The PDK used here is IHP SG13G2 with a modified .lib file: the timing, capacitance and power values were changed, while the .lef, .gds and wire RC files are unchanged. All results below are for the modified .lib, and differ from what the original PDK gives.

File: src/rtl/layer4_argmax.sv
// Argmax over the layer-4 fully-connected node outputs: snapshot on start,
// then a one-per-cycle scan that reports the winning class index and value.
module layer4_argmax #(
  parameter int unsigned NUM_IN = 25,
  parameter int unsigned IDX_W  = 5
) (
  input  logic                    clk,
  input  logic                    reset,
  input  logic                    start,
  input  logic [32*NUM_IN-1:0]    Nx_flat,
  output logic                    busy,
  output logic                    done,
  output logic [IDX_W-1:0]        class_idx,
  output logic [31:0]             max_val,
  output logic                    all_zero
);

  localparam int unsigned VAL_W = 32;
  localparam logic [IDX_W-1:0] LAST_IDX = IDX_W'(NUM_IN - 1);

  typedef enum logic [0:0] {
    IDLE = 1'b0,
    SCAN = 1'b1
  } state_t;

  state_t             state;
  state_t             state_nxt;

  logic [IDX_W-1:0]   cnt;
  logic [VAL_W-1:0]   best_val;
  logic [IDX_W-1:0]   best_idx;
  logic [VAL_W-1:0]   snap [NUM_IN];

  logic               last_c;
  logic               take_c;
  logic [VAL_W-1:0]   cand_val_c;
  logic [IDX_W-1:0]   cand_idx_c;

  // Next state plus the running compare; strict '>' keeps the lowest index on ties
  always_comb begin
    state_nxt  = state;
    last_c     = (cnt == LAST_IDX);
    take_c     = (snap[cnt] > best_val);
    cand_val_c = best_val;
    cand_idx_c = best_idx;
    if (take_c) begin
      cand_val_c = snap[cnt];
      cand_idx_c = cnt;
    end
    case (state)
      IDLE: if (start) state_nxt = SCAN;
      SCAN: if (last_c) state_nxt = IDLE;
      default: state_nxt = IDLE;
    endcase
  end

  always_ff @(posedge clk) begin
    if (!reset) begin
      state <= IDLE;
    end else begin
      state <= state_nxt;
    end
  end

  // Datapath: snapshot bank, running best, and registered result outputs
  always_ff @(posedge clk) begin
    if (!reset) begin
      cnt       <= '0;
      best_val  <= '0;
      best_idx  <= '0;
      busy      <= 1'b0;
      done      <= 1'b0;
      class_idx <= '0;
      max_val   <= '0;
      all_zero  <= 1'b0;
      for (int unsigned i = 0; i < NUM_IN; i++) begin
        snap[i] <= '0;
      end
    end else begin
      done <= 1'b0;
      case (state)
        IDLE: begin
          if (start) begin
            for (int unsigned i = 0; i < NUM_IN; i++) begin
              snap[i] <= Nx_flat[VAL_W*i +: VAL_W];
            end
            cnt      <= '0;
            best_val <= '0;
            best_idx <= '0;
            busy     <= 1'b1;
          end
        end
        SCAN: begin
          best_val <= cand_val_c;
          best_idx <= cand_idx_c;
          cnt      <= cnt + IDX_W'(1);
          // Final element goes straight to the outputs, no extra cycle
          if (last_c) begin
            class_idx <= cand_idx_c;
            max_val   <= cand_val_c;
            all_zero  <= (cand_val_c == '0);
            done      <= 1'b1;
            busy      <= 1'b0;
          end
        end
        default: ;
      endcase
    end
  end

endmodule

File: config.mk
export PLATFORM = ihp-sg13g2
export DESIGN_NAME = layer4_argmax
export DESIGN_NICKNAME = d
export VERILOG_FILES = /design/src/rtl/layer4_argmax.sv
export SDC_FILE = /design/constraint.sdc
export NUM_CORES = 1
export LEC_CHECK = 0
export ABC_CLOCK_PERIOD_IN_PS = 5500
export BUFFER_PORTS_ARGS = -buffer_cell sg13g2_buf_2
export CORE_MARGIN = 20
export CORE_UTILIZATION = 60
export DETAILED_ROUTE_END_ITERATION = 8
export LIB_FILES = /design/modified/sg13g2_stdcell_typ_1p20V_25C.lib
export PLACE_DENSITY = 0.86
export SYNTH_ARGS = -nofsm -noshare
export SYNTH_HDL_FRONTEND = slang
export SYNTH_SLANG_ARGS = --single-unit
File: constraint.sdc
create_clock -name clk -period 5.5 [get_ports clk]
set_input_delay 1.1 -clock clk [delete_from_list [all_inputs] [get_ports clk]]
set_output_delay 1.1 -clock clk [all_outputs]
set_load 0.05 [all_outputs]
File: ihp-sg13g2_excerpts/config.mk
# Excerpt of ihp-sg13g2/config.mk
# The design's config.mk overrides what is set with ?=.
export DONT_USE_CELLS += \
sg13g2_lgcp_1 \
sg13g2_sighold \
sg13g2_slgcp_1 \
sg13g2_dfrbp_2
export MIN_ROUTING_LAYER    ?= Metal2
export MAX_ROUTING_LAYER    ?= Metal5
File: ihp-sg13g2_excerpts/tech.lef
# Excerpt of ihp-sg13g2/lef/sg13g2_tech.lef
LAYER Metal2
  TYPE ROUTING ;
  DIRECTION VERTICAL ;
  PITCH 0.48 ;
  WIDTH 0.20 ;
END Metal2
LAYER Metal3
  TYPE ROUTING ;
  DIRECTION HORIZONTAL ;
  PITCH 0.42 ;
  WIDTH 0.20 ;
END Metal3
LAYER Metal4
  TYPE ROUTING ;
  DIRECTION VERTICAL ;
  PITCH 0.48 ;
  WIDTH 0.20 ;
END Metal4
LAYER Metal5
  TYPE ROUTING ;
  DIRECTION HORIZONTAL ;
  PITCH 0.42 ;
  WIDTH 0.20 ;
END Metal5
# Excerpt of ihp-sg13g2/lef/sg13g2_stdcell.lef
SITE CoreSite
  CLASS CORE ;
  SIZE 0.48 BY 3.78 ;
END CoreSite
File: ihp-sg13g2_excerpts/setRC.tcl
# Excerpt of ihp-sg13g2/setRC.tcl
# kohm/um and pF/um, for estimates until the routed wires are extracted.
set_layer_rc -layer Metal2 -resistance 2.53519E-03 -capacitance 1.69121E-04
set_layer_rc -layer Metal3 -resistance 1.54329E-03 -capacitance 1.82832E-04
set_layer_rc -layer Metal4 -resistance 6.31424E-04 -capacitance 1.66454E-04
set_layer_rc -layer Metal5 -resistance 6.84051E-04 -capacitance 8.57431E-05
set_wire_rc -signal -resistance 2.07259E-03 -capacitance 1.73072E-04
set_wire_rc -clock -resistance 2.48603E-03 -capacitance 1.44812E-04
File: ihp-sg13g2_excerpts/modified/cells.lib
/* modified .lib: these are not the original PDK's values */
/* Excerpt of the modified library that the flow read. Cells: for some kinds of gate, the type with
   the most instances after synthesis (run 1). Some cells of the worst setup path after layout (run
   1) are included. Some of that path's arcs have their delay table, with only the index points near
   the path's slews and loads. Where several tables fit an arc's edges, the slowest sets its delay;
   tables that set no delay on this path are left out. Further tables are examples, with their first
   few index points only. Other cells, attributes and tables are omitted. */
/* /design/modified/sg13g2_stdcell_typ_1p20V_25C.lib (modified) */
library (sg13g2_stdcell_typ_1p20V_25C) {
  delay_model : table_lookup;
  capacitive_load_unit (1,pf);
  leakage_power_unit : "1pW";
  time_unit : "1ns";
  voltage_unit : "1V";
  nom_voltage : 1.2;
  power_lut_template (POWER_7x7ds1) {
    variable_1 : input_transition_time;
    variable_2 : total_output_net_capacitance;
  }
  lu_table_template (TIMING_DELAY_7x7ds1) {
    variable_1 : input_net_transition;
    variable_2 : total_output_net_capacitance;
  }
  power_lut_template (passive_POWER_7x1ds1) {
    variable_1 : input_transition_time;
  }
  cell (sg13g2_a21oi_1) {
    area : 9.072;
    cell_leakage_power : 192.321;
    pin (Y) {
      direction : "output";
      function : "!((A1*A2)+B1)";
      internal_power () {
        related_pin : "B1";
        rise_power (POWER_7x7ds1) {
          index_1 ("0.0186, 0.0966");
          index_2 ("0.001, 0.0234, 0.039");
          values ( \
            "0.00158744, 0.00190417, 0.00187495", \
            "0.00154536, 0.00172801, 0.00176201" \
          );
        }
      }
    }
    pin (A1) {
      direction : "input";
      capacitance : 0.00346601;
    }
    pin (A2) {
      direction : "input";
      capacitance : 0.00350691;
    }
    pin (B1) {
      direction : "input";
      capacitance : 0.00331003;
    }
  }
  cell (sg13g2_a21oi_2) {
    area : 14.5152;
    pin (Y) {
      direction : "output";
      function : "!((A1*A2)+B1)";
      timing () {
        related_pin : "A2";
        timing_sense : negative_unate;
        timing_type : combinational;
        cell_rise (TIMING_DELAY_7x7ds1) {
          index_1 ("0.174, 0.3294");
          index_2 ("0.001, 0.0468");
          values ( \
            "0.110606, 0.288628", \
            "0.1346, 0.346156" \
          );
        }
      }
    }
    pin (A1) {
      direction : "input";
      capacitance : 0.006685;
    }
    pin (A2) {
      direction : "input";
      capacitance : 0.00699232;
    }
    pin (B1) {
      direction : "input";
      capacitance : 0.00648613;
    }
  }
  cell (sg13g2_and2_1) {
    area : 9.072;
    cell_leakage_power : 187.15;
    pin (X) {
      direction : "output";
      function : "(A*B)";
    }
    pin (A) {
      direction : "input";
      capacitance : 0.00274596;
    }
    pin (B) {
      direction : "input";
      capacitance : 0.00273901;
    }
  }
  cell (sg13g2_and4_1) {
    area : 14.5152;
    pin (X) {
      direction : "output";
      function : "(A*B*C*D)";
      timing () {
        related_pin : "C";
        timing_sense : positive_unate;
        timing_type : combinational;
        cell_rise (TIMING_DELAY_7x7ds1) {
          index_1 ("0.0966, 0.174, 0.3294");
          index_2 ("0.001, 0.0234");
          values ( \
            "0.193502, 0.292037", \
            "0.218962, 0.318851", \
            "0.259047, 0.362662" \
          );
        }
      }
    }
    pin (A) {
      direction : "input";
      capacitance : 0.00255935;
    }
    pin (B) {
      direction : "input";
      capacitance : 0.00269545;
    }
    pin (C) {
      direction : "input";
      capacitance : 0.00269049;
    }
    pin (D) {
      direction : "input";
      capacitance : 0.00269908;
    }
  }
  cell (sg13g2_buf_1) {
    area : 7.2576;
    cell_leakage_power : 239.388;
    pin (X) {
      direction : "output";
      function : "A";
      timing () {
        related_pin : "A";
        timing_sense : positive_unate;
        timing_type : combinational;
        cell_rise (TIMING_DELAY_7x7ds1) {
          index_1 ("0.0966, 0.174, 0.3294");
          index_2 ("0.0234, 0.039, 0.0648, 0.108");
          values ( \
            "0.199966, 0.258453, 0.354685, 0.515932", \
            "0.228844, 0.28722, 0.383614, 0.544646", \
            "0.271623, 0.329889, 0.425848, 0.586691" \
          );
        }
      }
    }
    pin (A) {
      direction : "input";
      capacitance : 0.00208232;
    }
  }
  cell (sg13g2_dfrbpq_1) {
    area : 48.9888;
    cell_leakage_power : 985.296;
    pin (Q) {
      direction : "output";
      function : "IQ";
      timing () {
        related_pin : "CLK";
        timing_sense : non_unate;
        timing_type : rising_edge;
        cell_rise (TIMING_DELAY_7x7ds1) {
          index_1 ("0.0186, 0.0966, 0.174");
          index_2 ("0.039, 0.0648, 0.108");
          values ( \
            "0.211898, 0.269394, 0.365027", \
            "0.242507, 0.299717, 0.395414", \
            "0.262937, 0.320138, 0.415805" \
          );
        }
      }
    }
    pin (CLK) {
      direction : "input";
      capacitance : 0.00271429;
      internal_power () {
        rise_power (passive_POWER_7x1ds1) {
          index_1 ("0.0186, 0.0966, 0.174");
          values ( \
            "0.00872697, 0.0084218, 0.00844265" \
          );
        }
      }
    }
    pin (D) {
      direction : "input";
      capacitance : 0.00139123;
    }
    pin (RESET_B) {
      direction : "input";
      capacitance : 0.00498493;
    }
    ff (IQ,IQN) {
      clear : "RESET_B'";
      clocked_on : "CLK";
      next_state : "D";
    }
  }
  cell (sg13g2_inv_1) {
    area : 5.4432;
    cell_leakage_power : 120.336;
    pin (Y) {
      direction : "output";
      function : "!(A)";
      timing () {
        related_pin : "A";
        timing_sense : negative_unate;
        timing_type : combinational;
        cell_rise (TIMING_DELAY_7x7ds1) {
          index_1 ("0.0186, 0.0966, 0.174");
          index_2 ("0.001, 0.0234, 0.039");
          values ( \
            "0.0187139, 0.0772562, 0.116605", \
            "0.0362484, 0.115915, 0.156831", \
            "0.045008, 0.146537, 0.192226" \
          );
        }
      }
    }
    pin (A) {
      direction : "input";
      capacitance : 0.0028101;
    }
  }
  cell (sg13g2_mux4_1) {
    area : 38.1024;
    cell_leakage_power : 943.899;
    pin (X) {
      direction : "output";
      function : "(A0*(!S0*!S1))+(A1*(S0*!S1))+(A2*(!S0*S1))+(A3*(S0*S1))";
      timing () {
        related_pin : "S1";
        timing_sense : positive_unate;
        timing_type : combinational;
        when : "(!A1 * A3 * S0)";
        cell_rise (TIMING_DELAY_7x7ds1) {
          index_1 ("0.3294, 0.6408");
          index_2 ("0.001, 0.0234");
          values ( \
            "0.159523, 0.248273", \
            "0.200421, 0.297576" \
          );
        }
      }
    }
    pin (A0) {
      direction : "input";
      capacitance : 0.0027824;
    }
    pin (A1) {
      direction : "input";
      capacitance : 0.00275974;
    }
    pin (A2) {
      direction : "input";
      capacitance : 0.00278105;
    }
    pin (A3) {
      direction : "input";
      capacitance : 0.00284281;
    }
    pin (S0) {
      direction : "input";
      capacitance : 0.00824878;
    }
    pin (S1) {
      direction : "input";
      capacitance : 0.00501805;
    }
  }
  cell (sg13g2_nand2_1) {
    area : 7.2576;
    cell_leakage_power : 140.555;
    pin (Y) {
      direction : "output";
      function : "!(A*B)";
      internal_power () {
        related_pin : "B";
        rise_power (POWER_7x7ds1) {
          index_1 ("0.0186, 0.0966");
          index_2 ("0.001, 0.0234, 0.039");
          values ( \
            "0.00128516, 0.00138236, 0.0013661", \
            "0.00118465, 0.00129268, 0.0012961" \
          );
        }
      }
    }
    pin (A) {
      direction : "input";
      capacitance : 0.00277049;
    }
    pin (B) {
      direction : "input";
      capacitance : 0.002859;
    }
  }
  cell (sg13g2_nand3b_1) {
    area : 12.7008;
    pin (Y) {
      direction : "output";
      function : "!(!A_N*B*C)";
      timing () {
        related_pin : "C";
        timing_sense : negative_unate;
        timing_type : combinational;
        cell_fall (TIMING_DELAY_7x7ds1) {
          index_1 ("0.0186, 0.0966, 0.174");
          index_2 ("0.0234, 0.039");
          values ( \
            "0.17668, 0.260573", \
            "0.204256, 0.288599", \
            "0.227725, 0.313167" \
          );
        }
      }
    }
    pin (A_N) {
      direction : "input";
      capacitance : 0.00213366;
    }
    pin (B) {
      direction : "input";
      capacitance : 0.00285417;
    }
    pin (C) {
      direction : "input";
      capacitance : 0.00287025;
    }
  }
  cell (sg13g2_nor2_1) {
    area : 7.2576;
    cell_leakage_power : 103.654;
    pin (Y) {
      direction : "output";
      function : "!(A+B)";
    }
    pin (A) {
      direction : "input";
      capacitance : 0.0031319;
    }
    pin (B) {
      direction : "input";
      capacitance : 0.00300663;
    }
  }
  cell (sg13g2_nor3_1) {
    area : 9.072;
    pin (Y) {
      direction : "output";
      function : "!(A+B+C)";
      timing () {
        related_pin : "C";
        timing_sense : negative_unate;
        timing_type : combinational;
        cell_fall (TIMING_DELAY_7x7ds1) {
          index_1 ("0.0966, 0.174");
          index_2 ("0.001, 0.0234");
          values ( \
            "0.044578, 0.112276", \
            "0.0562217, 0.14456" \
          );
        }
      }
    }
    pin (A) {
      direction : "input";
      capacitance : 0.00310131;
    }
    pin (B) {
      direction : "input";
      capacitance : 0.00311293;
    }
    pin (C) {
      direction : "input";
      capacitance : 0.00298572;
    }
  }
  cell (sg13g2_o21ai_1) {
    area : 9.072;
    cell_leakage_power : 169.698;
    pin (Y) {
      direction : "output";
      function : "!((A1+A2)*B1)";
      timing () {
        related_pin : "A1";
        timing_sense : negative_unate;
        timing_type : combinational;
        cell_rise (TIMING_DELAY_7x7ds1) {
          index_1 ("0.0186, 0.0966, 0.174");
          index_2 ("0.001, 0.0234");
          values ( \
            "0.0695152, 0.232572", \
            "0.0991622, 0.266273", \
            "0.118439, 0.295116" \
          );
        }
      }
    }
    pin (A1) {
      direction : "input";
      capacitance : 0.00418072;
    }
    pin (A2) {
      direction : "input";
      capacitance : 0.00414234;
    }
    pin (B1) {
      direction : "input";
      capacitance : 0.00397994;
    }
  }
  cell (sg13g2_or2_1) {
    area : 9.072;
    cell_leakage_power : 201.066;
    pin (X) {
      direction : "output";
      function : "(A+B)";
      timing () {
        related_pin : "A";
        timing_sense : positive_unate;
        timing_type : combinational;
        cell_rise (TIMING_DELAY_7x7ds1) {
          index_1 ("0.0186, 0.0966, 0.174");
          index_2 ("0.001, 0.0234, 0.039");
          values ( \
            "0.05073, 0.110107, 0.149197", \
            "0.0841774, 0.144025, 0.183163", \
            "0.105747, 0.166378, 0.205478" \
          );
        }
      }
    }
    pin (A) {
      direction : "input";
      capacitance : 0.00264156;
    }
    pin (B) {
      direction : "input";
      capacitance : 0.00245792;
    }
  }
  cell (sg13g2_tiehi) {
    area : 7.2576;
    cell_leakage_power : 103.938;
    pin (L_HI) {
      direction : "output";
      function : "1";
    }
  }
  cell (sg13g2_xnor2_1) {
    area : 14.5152;
    cell_leakage_power : 200.61;
    pin (Y) {
      direction : "output";
      function : "!(A^B)";
      timing () {
        related_pin : "B";
        timing_sense : non_unate;
        timing_type : combinational;
        cell_fall (TIMING_DELAY_7x7ds1) {
          index_1 ("0.0186, 0.0966, 0.174, 0.3294");
          index_2 ("0.001, 0.0234");
          values ( \
            "0.0342098, 0.112379", \
            "0.0553751, 0.142325", \
            "0.0683248, 0.167839", \
            "0.0850356, 0.209944" \
          );
        }
      }
    }
    pin (A) {
      direction : "input";
      capacitance : 0.00562179;
    }
    pin (B) {
      direction : "input";
      capacitance : 0.00508831;
    }
  }
}
Results with the modified .lib:
* The excerpt's cells in the synthesized netlist (run 1)
** Cells by type
- nand2_1 :: count 1699, area 12330.7 um2
- dfrbpq_1 :: count 888, area 43502.1 um2
- a21oi_1 :: count 842, area 7638.6 um2
- buf_1 :: count 350, area 2540.2 um2
- mux4_1 :: count 153, area 5829.7 um2
- nor2_1 :: count 126, area 914.5 um2
- o21ai_1 :: count 98, area 889.1 um2
- nor3_1 :: count 71, area 644.1 um2
- and2_1 :: count 33, area 299.4 um2
- inv_1 :: count 26, area 141.5 um2
- xnor2_1 :: count 14, area 203.2 um2
- or2_1 :: count 14, area 127.0 um2
- and4_1 :: count 9, area 130.6 um2
- nand3b_1 :: count 5, area 63.5 um2
- a21oi_2 :: count 2, area 29.0 um2
- tiehi :: count 1, area 7.3 um2
- types not in the excerpt (23) :: count 606, area 9114.1 um2
- all cells :: count 4937, area 84404.5 um2

* Slew, load and delay along the final worst setup path (run 1)
With extracted wires. A load is pins plus wire; the timer also models wire resistance, so a delay can differ from the table's value at that load.
** Start of the path
- Path kind :: register to register
- Launch clock arrival :: 0.4954 ns
** Arc by arc
- dfrbpq_1 :: arc CLK->Q, edges rise->rise, input wire delay 0.0000 ns, slew at the input 0.0350 ns, load capacitance 0.0394 pF, cell delay 0.2186 ns
- buf_1 :: arc A->X, edges rise->rise, input wire delay 0.0012 ns, slew at the input 0.1318 ns, load capacitance 0.0319 pF, cell delay 0.2446 ns
- buf_1 :: arc A->X, edges rise->rise, input wire delay 0.0004 ns, slew at the input 0.1822 ns, load capacitance 0.0448 pF, cell delay 0.3103 ns
- buf_1 :: arc A->X, edges rise->rise, input wire delay 0.0016 ns, slew at the input 0.2516 ns, load capacitance 0.0335 pF, cell delay 0.2876 ns
- buf_1 :: arc A->X, edges rise->rise, input wire delay 0.0003 ns, slew at the input 0.1916 ns, load capacitance 0.0617 pF, cell delay 0.3762 ns
- mux4_1 :: arc S1->X, edges rise->rise, input wire delay 0.0012 ns, slew at the input 0.3423 ns, load capacitance 0.0209 pF, cell delay 0.2401 ns
- nor3_1 :: arc C->Y, edges rise->fall, input wire delay 0.0005 ns, slew at the input 0.1152 ns, load capacitance 0.0048 pF, cell delay 0.0597 ns
- nor4_1 :: arc A->Y, edges fall->rise, input wire delay 0.0001 ns, slew at the input 0.0589 ns, load capacitance 0.0503 pF, cell delay 0.6681 ns
- and2_1 :: arc B->X, edges rise->rise, input wire delay 0.0029 ns, slew at the input 0.8138 ns, load capacitance 0.0141 pF, cell delay 0.3062 ns
- xnor2_1 :: arc B->Y, edges rise->fall, input wire delay 0.0002 ns, slew at the input 0.0974 ns, load capacitance 0.0118 pF, cell delay 0.0972 ns
- nor4_2 :: arc A->Y, edges fall->rise, input wire delay 0.0002 ns, slew at the input 0.0733 ns, load capacitance 0.0169 pF, cell delay 0.2109 ns
- and4_1 :: arc C->X, edges rise->rise, input wire delay 0.0001 ns, slew at the input 0.1898 ns, load capacitance 0.0121 pF, cell delay 0.2727 ns
- nand3b_1 :: arc C->Y, edges rise->fall, input wire delay 0.0001 ns, slew at the input 0.0909 ns, load capacitance 0.0341 pF, cell delay 0.2599 ns
- a21oi_2 :: arc A2->Y, edges fall->rise, input wire delay 0.0003 ns, slew at the input 0.2688 ns, load capacitance 0.0461 pF, cell delay 0.3201 ns
- buf_1 :: arc A->X, edges rise->rise, input wire delay 0.0012 ns, slew at the input 0.2715 ns, load capacitance 0.0406 pF, cell delay 0.3197 ns
- buf_1 :: arc A->X, edges rise->rise, input wire delay 0.0001 ns, slew at the input 0.2293 ns, load capacitance 0.0600 pF, cell delay 0.3801 ns
- mux2_1 :: arc S->X, edges rise->fall, input wire delay 0.0004 ns, slew at the input 0.3330 ns, load capacitance 0.0049 pF, cell delay 0.2475 ns
** End of the path
- Arrival :: 5.3259 ns
- Data required time :: 5.8923 ns
- Setup slack :: 0.5664 ns

Results with the modified .lib:
==> results.cfg, run 1 <==
[logic_synthesis]
syn_area_sq_mm = 0.0844
netlist.area_leader.share_pct = 51.5
syn_avg_cell_area_sq_um = 17.1
synthTopCellsByArea = dfrbpq_1, nand2_1, a21oi_1, mux4_1, buf_1
synth_top_cell_by_area = dfrbpq_1
ys_seq_area_share_pct = 51.5
yosysUniqueCellTypes = 39
synth_common_cells = nand2_1, dfrbpq_1, a21oi_1
synthCells = 4937
synth.most_common_cell = nand2_1
yosysWarnings = 8
yosys_register_bits = 888
synth_flop_cell = dfrbpq_1

[clock_tree]
cts_inserted_buffers = 128
cts-htree-levels = 4
root_buffer = buf_16
clockBufferDepth = 3
numClockSinks = 888
clk_latency_ns = 0.50
clk_pin_slew_ns = 0.04
cts.hold.buffers_added = 0
cts_tree = built
cts-resized-gates = 0
cts_setup_buffers = 0

[grt]
grt_max_degree = 17
grt_pass1_wl_um = 357000
grt_antenna_before_repair = 2
track_usage_pct = 18.6
grt_pass1_vias = 42700
grt-ovfl-total = 0

[setup_path]
crit_fanout = 8
critical_path_class = reg -> reg
path_common_cell = buf_1
end_kind = flop
cp_num_buf_inv = 6
crit_arrival_ns = 5.33
r2r_setup_slack_ns = 0.57
critPathSlowestCell = nor4_1
worstPathCellList = buf_1, buf_1, buf_1, buf_1, mux4_1, nor3_1, nor4_1, and2_1, xnor2_1, nor4_2, and4_1, nand3b_1, a21oi_2, buf_1, buf_1, mux2_1
start_kind = flop
slowest_delay_ns = 0.67
cpLargestDelayFamily = buffers and inverters
worstPathRequired_ns = 5.89

[placed_design]
gp_congestion = 0.656
io_buffer_count = 842
place.detailed.hpwl_um = 215000

[floorplan]
ios = 843
fp.dieH_um = 415
tap_cells = 0
coreArea_sq_mm = 0.139
fp-row-count = 98
die_area_sq_mm = 0.172
die_w_um = 415
start_util_pct = 60.8

[min_path]
hold_class = reg -> reg
hold_start = max_val[6]

[cells_and_area]
nFillCells = 5843
layout.nets = 7709
drive_above_1_share_pct = 14.7
syn_to_final_growth_pct = 22.3

[drt]
drc_errors = 0
wl_metal4_um = 27800
drt-total-wl_um = 256000
wl_per_cell_um = 37.1
drt_iter0_drc = 4344
vias = 44600
vias_per_cell = 6.46
drt_first_pass_iters = 5
ant_nets = 0
wl_metal2_um = 117000
routed-wl-metal3_um = 108000

[sta]
rsz0062_at_grt = no
drv_slew = 0
clock.fmax_ghz = 0.203
finalSetupViolCount = 0
drv_fanout = 1
worst_pin_slew_ns = 0.854
hold_viol = 0
slew_headroom_pct = 65.9
finalCritPeriodShare_pct = 89.7
finalCriticalPeriod_ns = 4.93
tns_ns = 0
fin_skew_ns = 0.0167

[run_status]
violations = max-fanout violations
status = complete, but fails checks

[power_and_ir_drop]
peakVddDrop_mv = 4.51
power_w = 0.0133
p_per_area_mw_per_mm2 = 128
leakage_nw = 5360

[run]
drv_cap = 0
[metrics by stage]
stage / hold WS (ns) / instances / cell area (sq um) / utilization, % / setup slack (ns)
after floorplan: 0.241 / 5824 / 90800 / - / 2.62
after global placement: 0.232 / 6776 / 97300 / 70.1 / 1.06
after detailed placement: 0.244 / 6776 / 97300 / 70.1 / 0.920
after CTS: 0.253 / 6905 / 103000 / 74.3 / 0.822
after global routing: 0.268 / 6906 / 103000 / 74.3 / 0.513
final: 0.246 / 6906 / 103000 / 74.3 / 0.566
[metal layers]
layer   vias to the layer above  part of all wire [%]  track usage [%]
Metal1                    20600                     -                -
Metal2                    20900                    46             44.5
Metal3                     2923                    42             28.1
Metal4                      143                    11             3.08
Metal5                        -                   1.1            0.477
[worst register-to-register path, stage delays in order, from the launching register on]
cell and delay [ns]:
dfrbpq_1 0.22, buf_1 0.25, buf_1 0.31, buf_1 0.29, buf_1 0.38, mux4_1 0.24, nor3_1 0.06, nor4_1 0.67
and2_1 0.31, xnor2_1 0.10, nor4_2 0.21, and4_1 0.27, nand3b_1 0.26, a21oi_2 0.32, buf_1 0.32, buf_1 0.38
mux2_1 0.25
[power breakdown]
part	internal [W]	switching (W)
Combinational	0.000396	0.000962
Clock	0.00265	0.00186
Sequential	0.00723	0.000151
[sequential cells by signal, summed over array words and instances, names as in the netlist, named ones only]
signal	count
max_val	32
class_idx	5
busy	1
snap	800
best_val	32
best_idx	5
state	1
done	1
all_zero	1
cnt	5
[cells by family (layout without fill, tap and decap cells)]
family                 count (synthesis)  in the layout  share of synthesized area, %
XOR/XNOR                              15             15                         0.258
AO/OA/AOI/OAI                       1018           1018                          11.3
other                                  1            889                       0.00860
multiplexers                         285            285                          9.74
flip-flops                           888            888                          51.5
AND/OR/NAND/NOR                     2204           2204                          20.3
buffers and inverters                526           1607                          6.91
[final timing paths]
path	cells after the start	endpoint
max	16	best_val[7]
max reg2reg	16	best_val[7]
min reg2reg	2	max_val[6]
min	2	max_val[6]
[cell usage in the layout, fill, tap and decap left out, drive strengths merged, types with 33 or more instances in the layout]
cell	instances
a21oi	844
a22oi	37
and2	33
buf	1577
dfrbpq	888
mux2	132
mux4	153
nand2	1699
nand3	75
nand4	39
nor2	127
nor3	73
nor4	34
o21ai	98
tiehi	888
[area by class of cell]
| type | instances | area (sq um) | area share (%) |
|---|---|---|---|
| timing repair buffer | 1448 | 12200 | 11.8 |
| inverter | 30 | 171 | 0.165 |
| multi-input combinational | 3522 | 35100 | 34.0 |
| antenna | 1 | 5.44 | 0.00528 |
| sequential | 888 | 43500 | 42.2 |
| tie | 888 | 6440 | 6.25 |
| clock buffer | 129 | 5850 | 5.67 |
Power figures use the tool's default switching activity.
==> run 2: changes to the inputs <==
--- a/config.mk
+++ b/config.mk
@@ -6,9 +6,9 @@
 export NUM_CORES = 1
 export LEC_CHECK = 0
 export ABC_CLOCK_PERIOD_IN_PS = 5500
-export BUFFER_PORTS_ARGS = -buffer_cell sg13g2_buf_2
-export CORE_MARGIN = 20
+export BUFFER_PORTS_ARGS = -buffer_cell sg13g2_buf_4
 export CORE_UTILIZATION = 60
+export CTS_CLUSTER_SIZE = 8
 export DETAILED_ROUTE_END_ITERATION = 8
 export LIB_FILES = /design/modified/sg13g2_stdcell_typ_1p20V_25C.lib
 export PLACE_DENSITY = 0.86
Results with the modified .lib:
==> run 2 against run 1 <==
The flow still finishes with violations (max-fanout violations); sequential power about the same; core utilization increased by 3.3 points; routed wire length increased by 3.4%; global-route usage increased by 1.2 points; design area increased by 4.3%; combinational power increased by 9%; sequential share of layout area decreased by 1.8 points; die area decreased by 2.4%; hold slack got worse by 0.0017 ns; cell count decreased by 0.19%; register-to-register slack improved by 0.24 ns; critical endpoint is now best_val[18]; largest power group unchanged.
==> results.cfg, run 2 (synthesis gave the netlist of run 1 again) <==
[floorplan]
die_w_um = 410
fp-row-count = 98
ios = 843
start_util_pct = 60.9
coreArea_sq_mm = 0.139
fp.dieH_um = 410
tap_cells = 0
die_area_sq_mm = 0.168

[grt]
grt_pass1_vias = 43200
grt_max_degree = 17
grt_antenna_before_repair = 0
grt-ovfl-total = 0
track_usage_pct = 19.7
grt_pass1_wl_um = 368000

[sta]
drv_slew = 0
slew_headroom_pct = 69.7
rsz0062_at_grt = no
drv_fanout = 1
finalCriticalPeriod_ns = 4.70
finalCritPeriodShare_pct = 85.4
clock.fmax_ghz = 0.213
setup_ws_ns = 0.803
hold_viol = 0
worst_pin_slew_ns = 0.759
fin_skew_ns = 0.0147
hold_slack_ns = 0.244
tns_ns = 0
finalSetupViolCount = 0

[setup_path]
cp_num_buf_inv = 5
worstPathCellList = buf_8, buf_2, buf_1, buf_1, mux2_1, a221oi_1, a22oi_1, nand3_1, nor2_1, nor4_1, and3_2, and4_1, nand3b_1, a21oi_2, buf_1, mux2_1
crit_fanout = 8
worstSetupPathDepth = 16
end_kind = flop
critical_path_class = reg -> reg
start_kind = flop
path_common_cell = buf_1
crit_arrival_ns = 5.08
critPathSlowestCell = buf_1
cpLargestDelayFamily = buffers and inverters
worstPathRequired_ns = 5.89
slowest_delay_ns = 0.42
r2r_cells = 16

[cells_and_area]
final_area_sq_mm = 0.108
mostFrequentLayoutCells = nand2_1, dfrbpq_1, tiehi
syn_to_final_growth_pct = 27.5
largest_register = snap
final_common_cell = nand2_1
layout.nets = 7697
reg_top3 = snap (800), best_val (32), max_val (32)
largest_reg_flops = 800
drive_above_1_share_pct = 14.6
num_antenna_cells = 0
nFillCells = 5393

[drt]
wl_per_cell_um = 38.4
drt-total-wl_um = 265000
vias = 45500
drc_errors = 0
drt_iter0_drc = 5198
drt_first_pass_iters = 6
vias_per_cell = 6.59
ant_nets = 0

[clock_tree]
cts.hold.buffers_added = 0
cts-htree-levels = 4
clk_pin_slew_ns = 0.04
root_buffer = buf_16
cts_inserted_buffers = 128
clockBufferDepth = 3
cts-resized-gates = 0
clk_latency_ns = 0.49
cts_setup_buffers = 0
numClockSinks = 888
cts_tree = built

[placed_design]
place.detailed.hpwl_um = 219000
dp_slack_ns = 1.06
placed_area_sq_mm = 0.102
gp_congestion = 0.661
io_buffer_count = 842

[run_status]
violations = max-fanout violations
status = complete, but fails checks

[run]
drv_cap = 0

[power_and_ir_drop]
p_int_w = 0.0104
peakVddDrop_mv = 3.95
p_comb_share_pct = 11.1
p_switching_w = 0.00300
p_per_area_mw_per_mm2 = 124
p_clk_share_pct = 33.6
power_w = 0.0134
swShare_pct = 22.4
leakage_nw = 5160
power_frac_seq_pct = 55.3

[min_path]
min_path_cells = 2
hold_class = reg -> reg
[run 2: cell count changes in the layout (fill, tap and decap cells not counted), sizes merged]
cell       delta
antennanp     -1
buf          -12
[run 2: final cells by class]
type / count / area [sq um] / share of cell area, %
Inverter: 30 / 171 / 0.158
Timing Repair Buffer: 1436 / 16600 / 15.4
Sequential cell: 888 / 43500 / 40.4
Tie cell: 888 / 6440 / 5.99
Clock buffer: 129 / 5850 / 5.44
Multi-Input combinational cell: 3522 / 35100 / 32.6
[run 2: final timing paths]
path | startpoint | endpoint | slack (ns)
worst max-delay path | flop | best_val[18] | 0.80
worst min-delay path | all_zero | all_zero | 0.24
worst min register to register | all_zero | all_zero | 0.24
worst max register to register | flop | best_val[18] | 0.80
[run 2: worst min-delay path: stages, from the launching register on]
cell and delay, ns:
dfrbpq_1 0.14, nand2_1 0.03, o21ai_1 0.04
[run 2: per-layer routing]
metal	GRT usage (%)	up-vias	routed length, um
Metal3	30.1	3231	113000
Metal5	0.319	-	2250
Metal4	3.65	179	30400
Metal2	46.6	21400	119000
Metal1	-	20600	-
[run 2: per-stage QoR]
step	cells	utilization, %
final	6893	77.6
after global routing	6893	77.6
after CTS	6893	77.6
after detailed placement	6764	73.4
after global placement	6764	73.4
after floorplan	5824	-
[run 2: power groups by stage]
stage	clock [W]	sequential [W]	combinational, W
after floorplan	0	0.00740	0.000780
after global placement	0	0.00745	0.00136
after detailed placement	0	0.00746	0.00140
after CTS	0.00444	0.00739	0.00142
after global routing	0.00466	0.00741	0.00159
final	0.00450	0.00740	0.00148
==> run 3: changes to the inputs <==
--- a/config.mk
+++ b/config.mk
@@ -5,7 +5,7 @@
 export SDC_FILE = /design/constraint.sdc
 export NUM_CORES = 1
 export LEC_CHECK = 0
-export ABC_CLOCK_PERIOD_IN_PS = 5500
+export ABC_CLOCK_PERIOD_IN_PS = 5410
 export BUFFER_PORTS_ARGS = -buffer_cell sg13g2_buf_4
 export CORE_UTILIZATION = 60
 export CTS_CLUSTER_SIZE = 8
==> constraint.sdc (replaced) <==
create_clock -name clk -period 5.41 [get_ports clk]
set_input_delay 1.082 -clock clk [delete_from_list [all_inputs] [get_ports clk]]
set_output_delay 1.082 -clock clk [all_outputs]
set_load 0.05 [all_outputs]
Results with the modified .lib:
==> run 3 against run 2 <==
The flow still finishes with violations (max-fanout violations); global-route usage shrank 0.21 points; via count shrank 0.99%; first-iteration DRC count fell by 7.8%; sequential power grew 1%; fmax grew 0.77%; combinational power about the same; sequential share of layout area about the same; routed wire length fell by 1.1%; flip-flop and latch count unchanged; register-to-register slack got worse by 0.05 ns; design area hardly changed; non-clock buffer count grew 2.
==> results.cfg, run 3 (synthesis gave the netlist of run 1 again) <==
[cells_and_area]
largest_register = snap
nFillCells = 5448
register_area_sq_mm = 0.0435
syn_to_final_growth_pct = 27.7
final_area_sq_mm = 0.108
num_antenna_cells = 0
finish.utilization_pct = 77.7
final_common_cell = nand2_1
multi_input_area_sq_mm = 0.0351
layout.nets = 7699
mostFrequentLayoutCells = nand2_1, dfrbpq_1, tiehi
drive_above_1_share_pct = 14.7
largest_reg_flops = 800
reg_top3 = snap (800), best_val (32), max_val (32)

[placed_design]
io_buffer_count = 842
place.detailed.hpwl_um = 218000
gp_congestion = 0.656
placed_area_sq_mm = 0.102

[floorplan]
fp.dieH_um = 410
fp-row-count = 98
start_util_pct = 60.9
tap_cells = 0
die_area_sq_mm = 0.168
die_w_um = 410
coreArea_sq_mm = 0.139
ios = 843

[setup_path]
start_kind = flop
path_common_cell = buf_1
critical_path_class = reg -> reg
cpLargestDelayFamily = buffers and inverters
worstPathRequired_ns = 5.80
crit_arrival_ns = 5.05
r2r_cells = 18
r2r_end = max_val[0]
worstPathCellList = buf_2, buf_1, buf_1, buf_2, mux4_1, nor3_1, nor4_1, and2_1, xnor2_1, nor4_2, nand4_1, and3_1, buf_1, buf_1, buf_1, buf_1, a21oi_1, nor3_1
slowest_delay_ns = 0.67
cp_num_buf_inv = 8
r2r_setup_slack_ns = 0.75
crit_fanout = 8
end_kind = flop
critPathSlowestCell = nor4_1

[sta]
rsz0062_at_grt = no
finalSetupViolCount = 0
fin_skew_ns = 0.0133
clock.fmax_ghz = 0.215
hold_viol = 0
tns_ns = 0
drv_slew = 0
slew_headroom_pct = 58.4
finalCritPeriodShare_pct = 86.2
worst_pin_slew_ns = 1.04
drv_fanout = 1
finalCriticalPeriod_ns = 4.66

[grt]
use_metal4_pct = 3.40
grt_max_degree = 17
grt_pass1_wl_um = 365000
grt-ovfl-total = 0
track_usage_pct = 19.5
grt_pass1_vias = 43000
top_usage_layer = Metal2
grt_antenna_before_repair = 0
gr-usage-metal3_pct = 30.1
use_metal2_pct = 46.0

[power_and_ir_drop]
p_per_area_mw_per_mm2 = 126
peakVddDrop_mv = 6.60
leakage_nw = 5120

[drt]
ant_nets = 0
vias_per_cell = 6.53
drc_errors = 0
wl_per_cell_um = 38.0
drt_first_pass_iters = 5
vias = 45000
drt_iter0_drc = 4794
drt-total-wl_um = 262000

[min_path]
hold_start = class_idx[0]
whs_endpoint = class_idx[0]
hold_class = reg -> reg
min_path_cells = 2

[run_status]
status = complete, but fails checks
violations = max-fanout violations

[clock_tree]
clockBufferDepth = 3
cts_inserted_buffers = 128
clk_pin_slew_ns = 0.03
root_buffer = buf_16
cts-resized-gates = 0
clk_latency_ns = 0.49
numClockSinks = 888
cts_tree = built
cts.hold.buffers_added = 0
cts_setup_buffers = 0
cts-htree-levels = 4

[run]
drv_cap = 0
## run 3: changes by cell type in the layout (fill, tap and decap cells not counted)
cell   previous run  this run
buf_1           574       567
buf_2            16        20
buf_8             4         9
## run 3: layout make-up
class | count | area share (%)
Sequential cell | 888 | 40.4
Multi-Input combinational cell | 3522 | 32.5
Timing Repair Buffer | 1438 | 15.5
Tie cell | 888 | 5.98
Clock buffer | 129 | 5.43
Inverter | 30 | 0.158
## run 3: worst max path at each step
stage | start | endpoint | slack (ns) | cells past startpoint
floorplan | flop | best_val[13] | 2.53 | 19
global placement | flop | max_val[17] | 1.18 | 18
detailed placement | flop | max_val[0] | 1.04 | 17
CTS | flop | max_val[0] | 0.95 | 18
global route | flop | max_val[0] | 0.62 | 19
finish | flop | max_val[0] | 0.75 | 18
## run 3: tightest hold or removal path, cell delays in order, from the launching register on
cell      delay, ns
dfrbpq_1       0.14
nand3_1        0.04
o21ai_1        0.04
## run 3: where the power goes
| part | internal, W | switching (W) | total [W] |
|---|---|---|---|
| logic | 0.000508 | 0.000999 | 0.00151 |
| clock network | 0.00269 | 0.00188 | 0.00457 |
| registers | 0.00735 | 0.000162 | 0.00751 |
| total | 0.0105 | 0.00304 | 0.0136 |
## run 3: per-stage QoR
stage          power (W)  hold slack, ns  setup WS [ns]  cells
6_report          0.0136           0.248          0.749   6895
4_1_cts           0.0135           0.253          0.952   6895
5_1_grt           0.0139           0.266          0.620   6895
3_5_place_dp     0.00900           0.244           1.04   6766
3_3_place_gp     0.00896           0.236           1.18   6766
2_1_floorplan    0.00832           0.241           2.53   5824
## run 3: per-layer routing
metal	share of wire [%]	wire length, um
Metal2	45	119000
Metal3	43	113000
Metal4	11	28100
Metal5	0.74	1940
